## config.mk

```make
export PLATFORM = ihp-sg13g2
export DESIGN_NAME = grad_bin
export DESIGN_NICKNAME = d
export VERILOG_FILES = /design/src/rtl/hog_pkg.sv /design/src/rtl/pipe_stage_ctrl.sv /design/src/rtl/grad_bin.sv
export SDC_FILE = /design/constraint.sdc
export NUM_CORES = 1
export LEC_CHECK = 0
export BUFFER_PORTS_ARGS = -buffer_cell sg13g2_buf_4
export CAP_MARGIN = 10
export CORE_ASPECT_RATIO = 1.2
export CORE_MARGIN = 20
export CORE_UTILIZATION = 56
export CTS_BUF_LIST = sg13g2_buf_8
export CTS_CLUSTER_SIZE = 4
export DETAILED_ROUTE_END_ITERATION = 16
export PLACE_DENSITY = 0.74
export SYNTH_ARGS = -nofsm -noshare
export SYNTH_HDL_FRONTEND = slang
export SYNTH_SLANG_ARGS = --single-unit
```

## constraint.sdc

```tcl
create_clock -name clk -period 3.1 [get_ports clk]
set_input_delay 0.465 -clock clk [delete_from_list [all_inputs] [get_ports clk]]
set_output_delay 0.465 -clock clk [all_outputs]
set_load 0.05 [all_outputs]
```

## src/rtl/hog_pkg.sv

```systemverilog
// Shared constants for the HOG pipeline stages: Q8 tangent thresholds for the
// 20-degree bin edges, kernel neighbour indices and a small popcount helper.
package hog_pkg;

  localparam int unsigned T20       = 93;
  localparam int unsigned T40       = 215;
  localparam int unsigned T60       = 443;
  localparam int unsigned T80       = 1452;
  localparam int unsigned Q8_SHIFT  = 8;
  localparam int unsigned CMP_WIDTH = 20;
  localparam int unsigned NUM_BINS  = 9;

  // Kernel pixel index (r*3+c) of the four centre neighbours
  localparam int unsigned IDX_TOP    = 1;  // (0,1)
  localparam int unsigned IDX_LEFT   = 3;  // (1,0)
  localparam int unsigned IDX_RIGHT  = 5;  // (1,2)
  localparam int unsigned IDX_BOTTOM = 7;  // (2,1)

  function automatic logic [2:0] count4(input logic [3:0] f);
    count4 = 3'(f[0]) + 3'(f[1]) + 3'(f[2]) + 3'(f[3]);
  endfunction

endpackage

```

## src/rtl/pipe_stage_ctrl.sv

```systemverilog
// Valid/enable generator for one elastic pipeline stage: the stage loads when
// it is empty or when the stage after it is loading on the same cycle.
module pipe_stage_ctrl (
  input  logic clk,
  input  logic rst,
  input  logic in_valid,
  input  logic next_load,
  output logic load,
  output logic valid
);

  assign load = !valid || next_load;

  always_ff @(posedge clk) begin
    if (rst) begin
      valid <= 1'b0;
    end else if (load) begin
      valid <= in_valid;
    end
  end

endmodule

```

## src/rtl/grad_bin.sv

```systemverilog
// HOG gradient stage: centred-difference Gx/Gy on a 3x3 kernel, L1 magnitude
// and 9-bin unsigned orientation, three register stages with backpressure.
module grad_bin
  import hog_pkg::*;
#(
  parameter int PIXEL_WIDTH = 8,
  parameter int BLOCK_WIDTH = 3,
  parameter int MAG_WIDTH   = PIXEL_WIDTH + 1,
  parameter int BIN_WIDTH   = 4
) (
  input  logic                                         clk,
  input  logic                                         rst,
  input  logic                                         k_valid,
  output logic                                         k_ready,
  input  logic [BLOCK_WIDTH*BLOCK_WIDTH*PIXEL_WIDTH-1:0] kernel,
  input  logic                                         k_border,
  output logic                                         g_valid,
  input  logic                                         g_ready,
  output logic [MAG_WIDTH-1:0]                         mag,
  output logic [BIN_WIDTH-1:0]                         bin,
  output logic                                         g_border
);

  logic ld1, ld2, ld3;
  logic v1, v2;

  pipe_stage_ctrl u_s1 (.clk(clk), .rst(rst), .in_valid(k_valid), .next_load(ld2),
                        .load(ld1), .valid(v1));
  pipe_stage_ctrl u_s2 (.clk(clk), .rst(rst), .in_valid(v1), .next_load(ld3),
                        .load(ld2), .valid(v2));
  pipe_stage_ctrl u_s3 (.clk(clk), .rst(rst), .in_valid(v2), .next_load(g_ready),
                        .load(ld3), .valid(g_valid));

  assign k_ready = ld1;

  // ---------------- S1: gradients, fold, absolute values ----------------
  logic [PIXEL_WIDTH-1:0] p_l, p_r, p_t, p_b;
  logic                   unused_pixels;

  assign p_l = kernel[IDX_LEFT*PIXEL_WIDTH   +: PIXEL_WIDTH];
  assign p_r = kernel[IDX_RIGHT*PIXEL_WIDTH  +: PIXEL_WIDTH];
  assign p_t = kernel[IDX_TOP*PIXEL_WIDTH    +: PIXEL_WIDTH];
  assign p_b = kernel[IDX_BOTTOM*PIXEL_WIDTH +: PIXEL_WIDTH];
  assign unused_pixels = ^{kernel[0 +: PIXEL_WIDTH], kernel[2*PIXEL_WIDTH +: PIXEL_WIDTH],
                           kernel[4*PIXEL_WIDTH +: PIXEL_WIDTH], kernel[6*PIXEL_WIDTH +: PIXEL_WIDTH],
                           kernel[8*PIXEL_WIDTH +: PIXEL_WIDTH]};

  logic signed [PIXEL_WIDTH:0] gx, gy, fx, fy;
  logic                        flip;
  logic [PIXEL_WIDTH-1:0]      ax_n, ay_n;

  always_comb begin
    gx   = $signed({1'b0, p_r}) - $signed({1'b0, p_l});
    gy   = $signed({1'b0, p_b}) - $signed({1'b0, p_t});
    flip = gy[PIXEL_WIDTH] || (gy == '0 && gx[PIXEL_WIDTH]);
    fx   = flip ? -gx : gx;
    fy   = flip ? -gy : gy;
    ax_n = PIXEL_WIDTH'(fx[PIXEL_WIDTH] ? -fx : fx);
    ay_n = PIXEL_WIDTH'(fy);
  end

  logic [PIXEL_WIDTH-1:0] ax1, ay1;
  logic                   xneg1, zero1, bord1;

  always_ff @(posedge clk) begin
    if (ld1 && k_valid) begin
      ax1   <= ax_n;
      ay1   <= ay_n;
      xneg1 <= fx[PIXEL_WIDTH];
      zero1 <= (gx == '0) && (gy == '0);
      bord1 <= k_border;
    end
  end

  // ---------------- S2: tangent compares and magnitude ----------------
  // |Gx|+|Gy| equals |fx|+|fy|, so the magnitude is taken after the fold.
  logic [CMP_WIDTH-1:0] l_term;
  logic [3:0]           ge_n;

  always_comb begin
    l_term  = CMP_WIDTH'(ay1) << Q8_SHIFT;
    ge_n[0] = l_term >= CMP_WIDTH'(T20) * CMP_WIDTH'(ax1);
    ge_n[1] = l_term >= CMP_WIDTH'(T40) * CMP_WIDTH'(ax1);
    ge_n[2] = l_term >= CMP_WIDTH'(T60) * CMP_WIDTH'(ax1);
    ge_n[3] = l_term >= CMP_WIDTH'(T80) * CMP_WIDTH'(ax1);
  end

  logic [3:0]           ge2;
  logic [MAG_WIDTH-1:0] mag2;
  logic                 xneg2, zero2, bord2;

  always_ff @(posedge clk) begin
    if (ld2 && v1) begin
      ge2   <= ge_n;
      mag2  <= MAG_WIDTH'(ax1) + MAG_WIDTH'(ay1);
      xneg2 <= xneg1;
      zero2 <= zero1;
      bord2 <= bord1;
    end
  end

  // ---------------- S3: bin encode and output register ----------------
  // A zero gradient passes every L>=R compare, so it needs its own override.
  logic [BIN_WIDTH-1:0] bin_n;
  logic [MAG_WIDTH-1:0] mag_n;

  always_comb begin
    if (bord2 || zero2) begin
      bin_n = '0;
    end else if (xneg2) begin
      bin_n = BIN_WIDTH'(4) + BIN_WIDTH'(count4(~ge2));
    end else begin
      bin_n = BIN_WIDTH'(count4(ge2));
    end
    mag_n = bord2 ? '0 : mag2;
  end

  always_ff @(posedge clk) begin
    if (rst) begin
      mag      <= '0;
      bin      <= '0;
      g_border <= 1'b0;
    end else if (ld3 && v2) begin
      mag      <= mag_n;
      bin      <= bin_n;
      g_border <= bord2;
    end
  end

endmodule

```

After elaboration in Yosys (flattened, before gate mapping)
Index checks and enable logic that the tools add are counted.
{"block": "op_classes", "bitwise_logic": 1, "n_mux": 6, "magnitude_cmp": 4, "reduce_logical": 15, "mul": 4, "eq_ne": 0, "div": 0, "n_addsub": 13, "shifts": 0}
{"op": "$mul 9x8->17 const A", "n": 2}
{"op": "$ge 16x19->1", "n": 1}
{"op": "$logic_not 9->1", "n": 2}
{"op": "$mux 9", "n": 2}
{"op": "$sub 8x8->9", "n": 2}
{"op": "$ge 16x17->1", "n": 1}
{"op": "$ge 16x15->1", "n": 1}
{"op": "$ge 16x16->1", "n": 1}
{"op": "$mul 8x8->16 const A", "n": 1}
{"op": "$mux 8", "n": 2}
{"op": "$neg 8->8", "n": 2}
{"op": "$mul 7x8->15 const A", "n": 1}
{"op": "$add 8x8->9", "n": 1}
{"op": "$neg 9->9", "n": 1}
{"op": "$mux 4", "n": 2}
{"op": "$add 2x1->3", "n": 2}
{"op": "$add 3x1->3", "n": 2}
{"op": "$logic_and 1x1->1", "n": 5}
{"op": "$logic_or 1x1->1", "n": 5}
{"op": "$add 1x1->2", "n": 2}
{"op": "$add 3x3->4 const A", "n": 1}
{"op": "$not 4->4", "n": 1}
{"op": "$logic_not 1->1", "n": 3}
{"block": "totals", "in_bits": 77, "mem_bits_rw": 0, "output_inout_bits": 16, "latchBits": 0, "reg_bits": 52, "rom_bits": 0, "wordCells": 59, "n_memories": 0}

Logic depth before layout (Yosys ltp)
Gate-level depths: netlist of run 1.
{"block": "depth", "ltp_word": 7, "mapped_depth": 22, "ltp_nobuf": 15}

Modules after synthesis
A second synthesis of run 1 with hierarchy kept.
{"block": "unflattened", "hier_cells": 1972, "area_unflattened_um2": 22129.3}
{"mod": "grad_bin", "area_per_inst_um2": 21857.2, "cells_each": 1957, "n_inst": 1, "seq_area_each_um2": 2400.5}
{"mod": "pipe_stage_ctrl", "area_per_inst_um2": 90.7, "cells_each": 5, "n_inst": 3, "seq_area_each_um2": 49.0}

Least setup slack after synthesis of run 1
OpenSTA, ideal clock, no wires.
{"block": "synth_path", "kind": "reg2reg", "start": "reg ax1[3]", "end": "reg ge2[3]", "arrival_ns": 2.362, "t_required_ns": 2.981, "stages_incl_launch_ff": 19, "synth_period_minus_slack_ns": 2.481, "path_slack_ns": 0.619, "path_buffers": 4, "path_cell_list": "dfrbpq_1 > buf_16 > buf_16 > buf_4 > mux2_1 > xnor2_1 > xnor2_1 > a21o_1 > a221oi_1 > buf_2 > xor2_1 > a221oi_1 > o21ai_1 > and4_2 > nor4_1 > or3_1 > a221oi_1 > o21ai_1 > a21o_1"}
{"block": "synth_between", "elab_chain_cells": 2}
{"element": "start: declaration", "line": "grad_bin.sv:62", "text": "logic [PIXEL_WIDTH-1:0] ax1, ay1;"}
{"element": "start signal: assignment", "line": "grad_bin.sv:67", "text": "ax1 <= ax_n;"}
{"element": "$mul 9x8->17", "line": "grad_bin.sv:85", "text": "ge_n[3] = l_term >= CMP_WIDTH'(T80) * CMP_WIDTH'(ax1);"}
{"element": "$ge 16x19->1", "line": "grad_bin.sv:85"}
{"element": "end signal: assignment", "line": "grad_bin.sv:94", "text": "ge2 <= ge_n;"}
{"element": "end: declaration", "line": "grad_bin.sv:88", "text": "logic [3:0] ge2;"}
Every way passes these cells.
A chain may end at the register's enable or synchronous reset.

Final worst setup path of run 1
{"block": "layout_path", "start": "reg ax1[3]", "end": "reg ge2[2]"}
{"block": "layout_between", "elab_chain_cells": 2}
{"element": "$mul 9x8->17", "line": "grad_bin.sv:84", "text": "ge_n[2] = l_term >= CMP_WIDTH'(T60) * CMP_WIDTH'(ax1);"}
{"element": "$ge 16x17->1", "line": "grad_bin.sv:84"}
Every way passes these cells.

==> results.json, run 1 <==
{
  "grt-ovfl-total": 0,
  "cts_tree": "built",
  "period_needed_ns": 2.93,
  "drt_iter0_markers": 1590,
  "status": "finished, final reports clean",
  "hpwl_mm": 48.0,
  "ioPinCount": 93,
  "critPathKind": "flop to flop",
  "worst_clock_skew_ns": 0.00303,
  "io_buffers": 52,
  "rsz0062_at_grt": "yes",
  "place_area_sq_um": 21400,
  "crit_arrival_ns": 2.99,
  "p_leak_nw": 938,
  "diodes": 0,
  "synth_common_cells": "o21ai_1, nand2_1, nor2_1, a21oi_1, xnor2_1",
  "grt_usage_pct": 14.2,
  "startpoint": "ax1[3]$_DFFE_PP_",
  "synth-seq-cells": 52,
  "area_growth_pct": 7.40,
  "min_to": "mag2[0]$_DFFE_PP_",
  "fin_cells": 2023,
  "clock_sinks": 52,
  "insertion_delay_ns": 0.18,
  "synth_top_cell_by_area": "dfrbpq_1",
  "drc": 0,
  "rr_startpoint": "ax1[3]$_DFFE_PP_",
  "nWellTaps": 0,
  "grt_pass1_vias": 12900,
  "ir_worst_vdd_mv": 7.22,
  "reg2reg_depth": 17,
  "vias_per_cell": 7.02,
  "grt_start_max_net_pins": 9,
  "hold_path.class": "flop to flop",
  "htreeDepth": 3,
  "setup_viol": 0,
  "ant_nets": 0,
  "r2r-end": "ge2[2]$_DFFE_PP_",
  "syn_inst": 1809,
  "synthMuxAreaShare_pct": 3.47,
  "clock.fmax_ghz": 0.341,
  "worst_pin_slew_ns": 0.459,
  "grt.metal3_usage_pct": 21.0,
  "design_area_sq_um": 22000,
  "start_util_pct": 57.5,
  "rows": 54,
  "layout-drive-gt1-share_pct": 8.60,
  "critPathLaunchType": "flop",
  "grt_pass1_wl_mm": 87.7,
  "fin_crit_sh_pct": 94.7,
  "core_sq_um": 35600,
  "dominantRegCellSynth": "dfrbpq_1",
  "wl_per_cell_um": 28.6,
  "yosys.area_share.simple_pct": 30.9,
  "end_kind": "flop",
  "numPlacedInstances": 1981,
  "wirelength_mm": 57.8,
  "fillers": 2079,
  "powerDensity_nw_per_um2": 397,
  "die_area_sq_um": 53500,
  "cap_violations": 0,
  "use_metal2_pct": 34.7,
  "drt_pre_antenna_iters": 5,
  "postCtsHoldBufs": 0,
  "worstPathMaxFanout": 8,
  "synth_comb_area_leader": "simple AND/OR/NAND/NOR gates",
  "synth_compound_area_share_pct": 28.6,
  "ctsRootBufferMaster": "buf_8",
  "yosysMostFrequentCell": "o21ai_1",
  "grt_use_metal4_pct": 2.50,
  "dieWidth_um": 214,
  "die_h_um": 249,
  "synth_xor_area_share_pct": 10.9,
  "clk_pin_slew_worst_paths_ns": 0.03,
  "synth_area_sq_um": 20500,
  "netlist_top_cells_area": "dfrbpq_1, o21ai_1, xnor2_1",
  "maxSlewViolCount": 0,
  "required_ns": 3.16,
  "ys_warn_count": 1,
  "dr_total_vias": 14200,
  "grt_busiest_layer": "Metal2",
  "ff2ff_setup_slack_ns": 0.17,
  "numCtsBuffers": 9,
  "syn_avg_cell_area_sq_um": 11.3,
  "antenna_found_initial": 0,
  "drv_fanout": 0,
  "final_nets": 2098,
  "finalHoldViolCount": 0,
  "slew_headroom_pct": 81.7,
  "gp_congestion": 0.651,
  "yosys.area.top_type_share_pct": 12.5,
  "cts_max_path_buffers": 2,
  "whs_path_depth": 2,
  "hp-start": "mag2[0]$_DFFE_PP_",
  "synth_cell_type_count": 42,
  "yosysSeqAreaShare_pct": 12.5
}
==> critical path: stages (launching register included) <==
cell      delay [ns]
dfrbpq_1        0.20
buf_2           0.14
buf_1           0.15
nand2_1         0.10
buf_1           0.24
o21ai_1         0.13
a221oi_1        0.35
a21oi_2         0.13
a221oi_1        0.22
or2_1           0.20
a21o_1          0.14
a221oi_1        0.06
o21ai_1         0.22
nand4_1         0.15
nand3_1         0.10
and2_1          0.11
nand4_1         0.11
nand3_1         0.05
==> logic make-up after synthesis <==
group / Yosys count
AO/OA/AOI/OAI: 566
multiplexers: 38
buffers and inverters: 269
XOR/XNOR: 154
flip-flops: 52
AND/OR/NAND/NOR: 729
other: 1
==> where the power goes <==
part,switching (mW),internal [mW]
registers,0.0963,1.08
logic,4.32,2.82
clock network,0.172,0.218
total,4.59,4.12
==> placed cells by master (no fill, tap or decap), types with 43 or more instances in the layout <==
master    count
a21oi_1     156
a22oi_1      63
dfrbpq_1     48
inv_1        46
a221oi_1     67
nand2_1     186
o21ai_1     214
buf_2        52
buf_4        55
xor2_1       43
nor2_1      165
nand3_1      51
tiehi        52
xnor2_1     111
a21o_1       56
buf_1       260
nand2b_1     60
==> worst max-delay path by stage <==
| stage | slack (ns) | endpoint |
|---|---|---|
| 2_1_floorplan | 0.62 | ge2[3]$_DFFE_PP_ |
| 3_3_place_gp | 0.15 | ge2[3]$_DFFE_PP_ |
| 3_5_place_dp | 0.08 | ge2[2]$_DFFE_PP_ |
| 4_1_cts | 0.06 | ge2[2]$_DFFE_PP_ |
| 5_1_grt | -0.03 | ge2[3]$_DFFE_PP_ |
| 6_report | 0.17 | ge2[2]$_DFFE_PP_ |
==> registers in the layout, summed over array words and instances, names as in the netlist <==
name / count
g_border: 1
ge2: 4
zero2: 1
mag: 9
zero1: 1
u_s3.valid: 1
xneg1: 1
u_s1.valid: 1
bord2: 1
ax1: 8
u_s2.valid: 1
ay1: 8
bord1: 1
mag2: 9
xneg2: 1
bin: 4
==> cell type report <==
type	instances	area (sq um)	area share (%)
Clock buffer	9	212	0.966
Clock inverter	4	21.8	0.0991
Inverter	45	254	1.16
Multi-Input combinational cell	1487	15200	69.3
Sequential cell	52	2550	11.6
Tie cell	52	377	1.72
Timing Repair Buffer	374	3320	15.1
==> metrics by stage <==
step           hold slack, ns  setup slack (ns)  util, %  total power [mW]  TNS, ns
2_1_floorplan           0.263             0.619        -              6.42        0
3_3_place_gp            0.273             0.150     60.1              7.72        0
3_5_place_dp            0.277            0.0760     60.1              7.92        0
4_1_cts                 0.286            0.0590     60.7              8.33        0
5_1_grt                 0.300           -0.0313     61.8              9.38  -0.0313
6_report                0.284             0.166     61.8              8.71        0
==> routing by layer <==
metal	up-vias	wire length [um]	part of all wire, %
Metal1	6675	-	-
Metal2	6221	24800	43
Metal3	1215	23500	41
Metal4	81	8970	16
Metal5	-	479	0.83
==> repair_timing <==
item / CTS / global route
resized for setup: 0 / 42
setup buffers: 0 / 29
setup endpoints to repair: 0 / 4
Power figures use the tool's default switching activity.
==> run 2, diff against run 1 <==
--- a/config.mk
+++ b/config.mk
@@ -10,9 +10,8 @@
 export CORE_ASPECT_RATIO = 1.2
 export CORE_MARGIN = 20
-export CORE_UTILIZATION = 56
+export CORE_UTILIZATION = 45
 export CTS_BUF_LIST = sg13g2_buf_8
 export CTS_CLUSTER_SIZE = 4
 export DETAILED_ROUTE_END_ITERATION = 16
-export PLACE_DENSITY = 0.74
 export SYNTH_ARGS = -nofsm -noshare
 export SYNTH_HDL_FRONTEND = slang
==> constraint.sdc (replaced) <==
create_clock -name clk -period 3.1 [get_ports clk]
set_input_delay 0.31 -clock clk [delete_from_list [all_inputs] [get_ports clk]]
set_output_delay 0.31 -clock clk [all_outputs]
set_load 0.05 [all_outputs]
==> run 2 against run 1 <==
Sequential share of layout area down 0.082 points. Flip-flop and latch count unchanged. Largest power group unchanged. Setup slack better by 0.015 ns. Clock-buffer cell count unchanged.
==> results.json, run 2 (same netlist as run 1, synthesis figures left out) <==
{
  "status": "finished, final reports clean",
  "wl_per_cell_um": 29.4,
  "hold_slack_ns": 0.265,
  "clock_sinks": 52,
  "wl_metal3_mm": 23.3,
  "grt_pass1_wl_mm": 88.7,
  "numPlacedInstances": 2009,
  "ir_worst_vdd_mv": 8.23,
  "drv_fanout": 0,
  "clk_pin_slew_worst_paths_ns": 0.03,
  "grt_usage_pct": 12.1,
  "layout_common_cells": "buf_1, o21ai_1, nand2_1, nor2_1, a21oi_1",
  "wl_metal4_mm": 9.51,
  "post-place-ws_ns": 0.0556,
  "grt_busiest_layer": "Metal2",
  "cts_max_path_buffers": 2,
  "layout-drive-gt1-share_pct": 8.46,
  "start_util_pct": 45.6,
  "fin_ws_ns": 0.180,
  "numCtsBuffers": 9,
  "htreeDepth": 3,
  "cap_violations": 0,
  "metal2_length_mm": 26.6,
  "die_h_um": 274,
  "grt.metal3_usage_pct": 16.9,
  "insertion_delay_ns": 0.18,
  "vias_per_cell": 6.92,
  "cts_tree": "built",
  "dieWidth_um": 235,
  "nWellTaps": 0,
  "clock.fmax_ghz": 0.343,
  "hpwl_mm": 50.8,
  "worst_clock_skew_ns": 0.00300,
  "antenna_found_initial": 0,
  "final_nets": 2120,
  "reg.largest.list": "mag2: 9 flops, mag: 9 flops",
  "drt_iter0_markers": 1600,
  "fillers": 2857,
  "io_buffers": 52,
  "critPathLaunchType": "flop",
  "core_sq_um": 44800,
  "hold_path.class": "input pin to flop",
  "grt_pass1_vias": 12900,
  "worstPathMaxFanout": 8,
  "grt_start_max_net_pins": 9,
  "grt-ovfl-total": 0,
  "critPathKind": "flop to flop",
  "slew_headroom_pct": 82.4,
  "use_metal2_pct": 30.4,
  "gp_congestion": 0.658,
  "ant_nets": 0,
  "drt_pre_antenna_iters": 5,
  "seq_area_sq_um": 2560,
  "end_kind": "flop",
  "multiInputGateArea_sq_um": 15200,
  "die_area_sq_um": 64200,
  "finalHoldViolCount": 0,
  "fin_cells": 2045,
  "wirelength_mm": 60.1,
  "p_leak_nw": 1500,
  "timing.setup.tns_ns": 0,
  "required_ns": 3.16,
  "postCtsHoldBufs": 0,
  "area_growth_pct": 8.31,
  "powerDensity_nw_per_um2": 397,
  "ctsRootBufferMaster": "buf_8",
  "drc": 0,
  "worst_pin_slew_ns": 0.441,
  "fin_crit_sh_pct": 94.2,
  "maxSlewViolCount": 0,
  "grt_use_metal4_pct": 2.60,
  "total_power_mw": 8.80,
  "crit_arrival_ns": 2.98,
  "dr_total_vias": 14200,
  "rows": 61,
  "ioPinCount": 93,
  "final_common_cell": "buf_1",
  "diodes": 0,
  "setup_viol": 0,
  "period_needed_ns": 2.92
}
[run 2: cell types whose count changed in the layout (fill, tap and decap cells not counted), sizes merged]
cell	previous run	this run
buf	383	405
[run 2: routing by layer]
metal   part of all wire [%]  vias up
Metal2                    44     6303
Metal3                    39     1069
Metal5                  0.93        -
Metal4                    16       69
Metal1                     -     6713
[run 2: worst paths after layout]
path                                         from                       to  slack [ns]  depth (start not counted)
worst max-delay path             ax1[1]$_DFFE_PP_         ge2[3]$_DFFE_PP_        0.18                         16
worst min-delay path                          rst  u_s3.valid$_SDFFE_PP0P_        0.27                          2
worst max register to register   ax1[1]$_DFFE_PP_         ge2[3]$_DFFE_PP_        0.18                         16
worst min register to register  mag2[3]$_DFFE_PP_        mag2[3]$_DFFE_PP_        0.28                          2
[run 2: area by class of cell]
cell class / count / area share (%)
Inverter: 45 / 1.14
Sequential cell: 52 / 11.5
Clock inverter: 4 / 0.0983
Tie cell: 52 / 1.70
Clock buffer: 9 / 0.958
Timing Repair Buffer: 396 / 16.0
Multi-Input combinational cell: 1487 / 68.5
[run 2: where the power goes]
group | internal (mW) | switching [mW] | total [mW]
clock network | 0.217 | 0.166 | 0.385
registers | 1.08 | 0.105 | 1.19
logic | 2.90 | 4.33 | 7.23
total | 4.19 | 4.60 | 8.80
[run 2: critical path, cell delays in order, from the launching register on]
cell and delay (ns):
dfrbpq_1 0.31, buf_4 0.19, xnor2_1 0.19, buf_1 0.14
xnor2_1 0.21, xor2_1 0.23, buf_1 0.12, nand2_1 0.10
a221oi_1 0.23, a21o_1 0.20, o21ai_1 0.10, and4_2 0.13
or3_1 0.16, a221oi_1 0.14, a221oi_1 0.10, o21ai_1 0.09
a21o_1 0.15
[run 2: what timing repair did]
action | CTS | global route
setup endpoints to repair | 0 | 4
resized for setup | 0 | 28
setup buffers | 0 | 23
[run 2: metrics by stage]
step / utilization [%] / cell area (sq um)
floorplan: - / 20800
global placement: 48.2 / 21600
detailed placement: 48.3 / 21600
CTS: 48.8 / 21900
global route: 49.4 / 22200
finish: 49.4 / 22200
==> run 3, diff against run 2 <==
- clock period: 3.1 -> 2.75 ns (I/O delays scaled with it)
==> run 3 against run 2 <==
The run now ends with negative setup slack unresolved. Critical endpoint unchanged. Non-clock buffer count grew 264. Setup slack got worse by 0.20 ns. Clock power rose by 13%. Combinational power is 29% higher. Sequential power is 11% higher.
==> results.json, run 3 (same netlist as run 1, synthesis figures left out) <==
{
  "crit_family": "compound AO/OA/AOI/OAI gates",
  "p_comb_share_pct": 84.2,
  "layout_common_cells": "buf_1, o21ai_1, nand2_1, nor2_1, a21oi_1",
  "drt_iter0_markers": 1533,
  "cp.buffers_inverters": 5,
  "period_needed_ns": 2.77,
  "fin_crit_sh_pct": 101,
  "setup_viol": 1,
  "p_sw_mw": 5.53,
  "fin_cells": 2309,
  "fin_ws_ns": -0.0183,
  "drt_pre_antenna_iters": 5,
  "whs_path_depth": 2,
  "rows": 61,
  "worstPathCellList": "buf_8 -> buf_2 -> and2_1 -> buf_1 -> mux4_1 -> o21ai_1 -> nand2_1 -> a21o_1 -> xnor2_1 -> buf_1 -> a21oi_1 -> a221oi_1 -> buf_2 -> xnor2_1 -> a22oi_1 -> or3_1 -> a221oi_1 -> a221oi_1 -> o21ai_1 -> a21o_1",
  "ioPinCount": 93,
  "ir_worst_vdd_mv": 15.6,
  "critPathLaunchType": "flop",
  "numCtsBuffers": 9,
  "start_util_pct": 45.6,
  "area_growth_pct": 21.0,
  "gp_congestion": 0.594,
  "worst_pin_slew_ns": 0.314,
  "rr_startpoint": "ax1[2]$_DFFE_PP_",
  "vias_per_cell": 6.59,
  "insertion_delay_ns": 0.18,
  "critPathMaxStageDelay_ns": 0.24,
  "path_common_cell": "a221oi_1",
  "ff2ff_setup_slack_ns": -0.02,
  "status": "finished with violations",
  "end_kind": "flop",
  "wirelength_mm": 63.0,
  "diodes": 0,
  "switching_share_pct": 49.9,
  "final_nets": 2384,
  "violations": "negative setup slack",
  "dieWidth_um": 235,
  "grt_usage_pct": 12.6,
  "postCtsHoldBufs": 0,
  "grt-ovfl-total": 0,
  "die_h_um": 274,
  "hpwl_mm": 53.0,
  "dr_total_vias": 15200,
  "hold_slack_ns": 0.235,
  "r2r-end": "ge2[3]$_DFFE_PP_",
  "grt_pass1_wl_mm": 93.3,
  "clock_sinks": 52,
  "clkPwrFrac_pct": 3.9,
  "hold_path.class": "input pin to flop",
  "htreeDepth": 3,
  "p_leak_nw": 1360,
  "wl_per_cell_um": 27.3,
  "core_sq_um": 44800,
  "drc": 0,
  "reg.largest.list": "mag2: 9 flops, mag: 9 flops",
  "grt_start_max_net_pins": 9,
  "nWellTaps": 0,
  "slowest_stage": "mux4_1",
  "post-place-ws_ns": -0.0740,
  "drv_fanout": 0,
  "clk_pin_slew_worst_paths_ns": 0.03,
  "power.share.sequential_pct": 11.9,
  "slew_headroom_pct": 87.5,
  "maxSlewViolCount": 0,
  "min_to": "u_s3.valid$_SDFFE_PP0P_",
  "reg2reg_depth": 20,
  "cts_max_path_buffers": 2,
  "worstPathMaxFanout": 7,
  "die_area_sq_um": 64200,
  "numPlacedInstances": 2249,
  "cap_violations": 0,
  "critPathKind": "flop to flop",
  "hp-start": "rst",
  "grt_pass1_vias": 13900,
  "clock.fmax_ghz": 0.361,
  "layout-drive-gt1-share_pct": 12.1,
  "antenna_found_initial": 0,
  "io_buffers": 52,
  "total_power_mw": 11.1,
  "ctsRootBufferMaster": "buf_8",
  "p_int_mw": 5.55,
  "crit_arrival_ns": 2.83,
  "finalHoldViolCount": 0,
  "required_ns": 2.81,
  "worst_clock_skew_ns": 0.00502,
  "cts_tree": "built",
  "final_common_cell": "buf_1",
  "powerDensity_nw_per_um2": 448,
  "ant_nets": 0,
  "fillers": 2791,
  "timing.setup.tns_ns": -0.0183,
  "rsz0062_at_grt": "yes"
}
## run 3: final cells by class
class | instances | area [sq um] | share of cell area [%]
inverters | 45 | 256 | 1.03
clock inverters | 4 | 21.8 | 0.0880
clock buffers | 9 | 212 | 0.858
multi-input cells | 1487 | 15300 | 61.8
flip-flops and latches | 52 | 2560 | 10.3
repair buffers | 660 | 6030 | 24.3
tie cells | 52 | 377 | 1.53
## run 3: how the worst max path moves through the flow
stage	start	endpoint	slack, ns	cells after the start
global route	ax1[2]$_DFFE_PP_	ge2[3]$_DFFE_PP_	-0.16	20
detailed placement	ax1[7]$_DFFE_PP_	ge2[3]$_DFFE_PP_	-0.07	18
CTS	ax1[4]$_DFFE_PP_	ge2[3]$_DFFE_PP_	0.005	22
finish	ax1[2]$_DFFE_PP_	ge2[3]$_DFFE_PP_	-0.02	20
floorplan	ax1[3]$_DFFE_PP_	ge2[3]$_DFFE_PP_	0.27	18
global placement	ax1[2]$_DFFE_PP_	ge2[2]$_DFFE_PP_	-0.05	21
## run 3: repair_timing
item | 4_1_cts | 5_1_grt
endpoints found under the setup margin | 2 | 5
gates resized for setup | 13 | 52
setup buffers | 3 | 44
pin swaps | 6 | 61
## run 3: metal layers
layer,part of all wire [%],global-route usage [%],routed length (um)
Metal3,39,17.6,24700
Metal4,15,2.42,9720
Metal5,0.30,0,187
Metal2,45,32.3,28400
## run 3: power groups by stage
stage | registers (mW) | logic, mW | clock network (mW)
floorplan | 1.27 | 5.96 | 0
global placement | 1.32 | 8.55 | 0
detailed placement | 1.32 | 8.74 | 0
CTS | 1.32 | 8.81 | 0.451
global route | 1.33 | 10.1 | 0.475
finish | 1.32 | 9.33 | 0.436
## run 3: through the flow
stage          area [sq um]  util (%)
5_1_grt               24700      55.2
2_1_floorplan         20800         -
6_report              24700      55.2
3_3_place_gp          23900      53.2
4_1_cts               24200      53.9
3_5_place_dp          23900      53.2
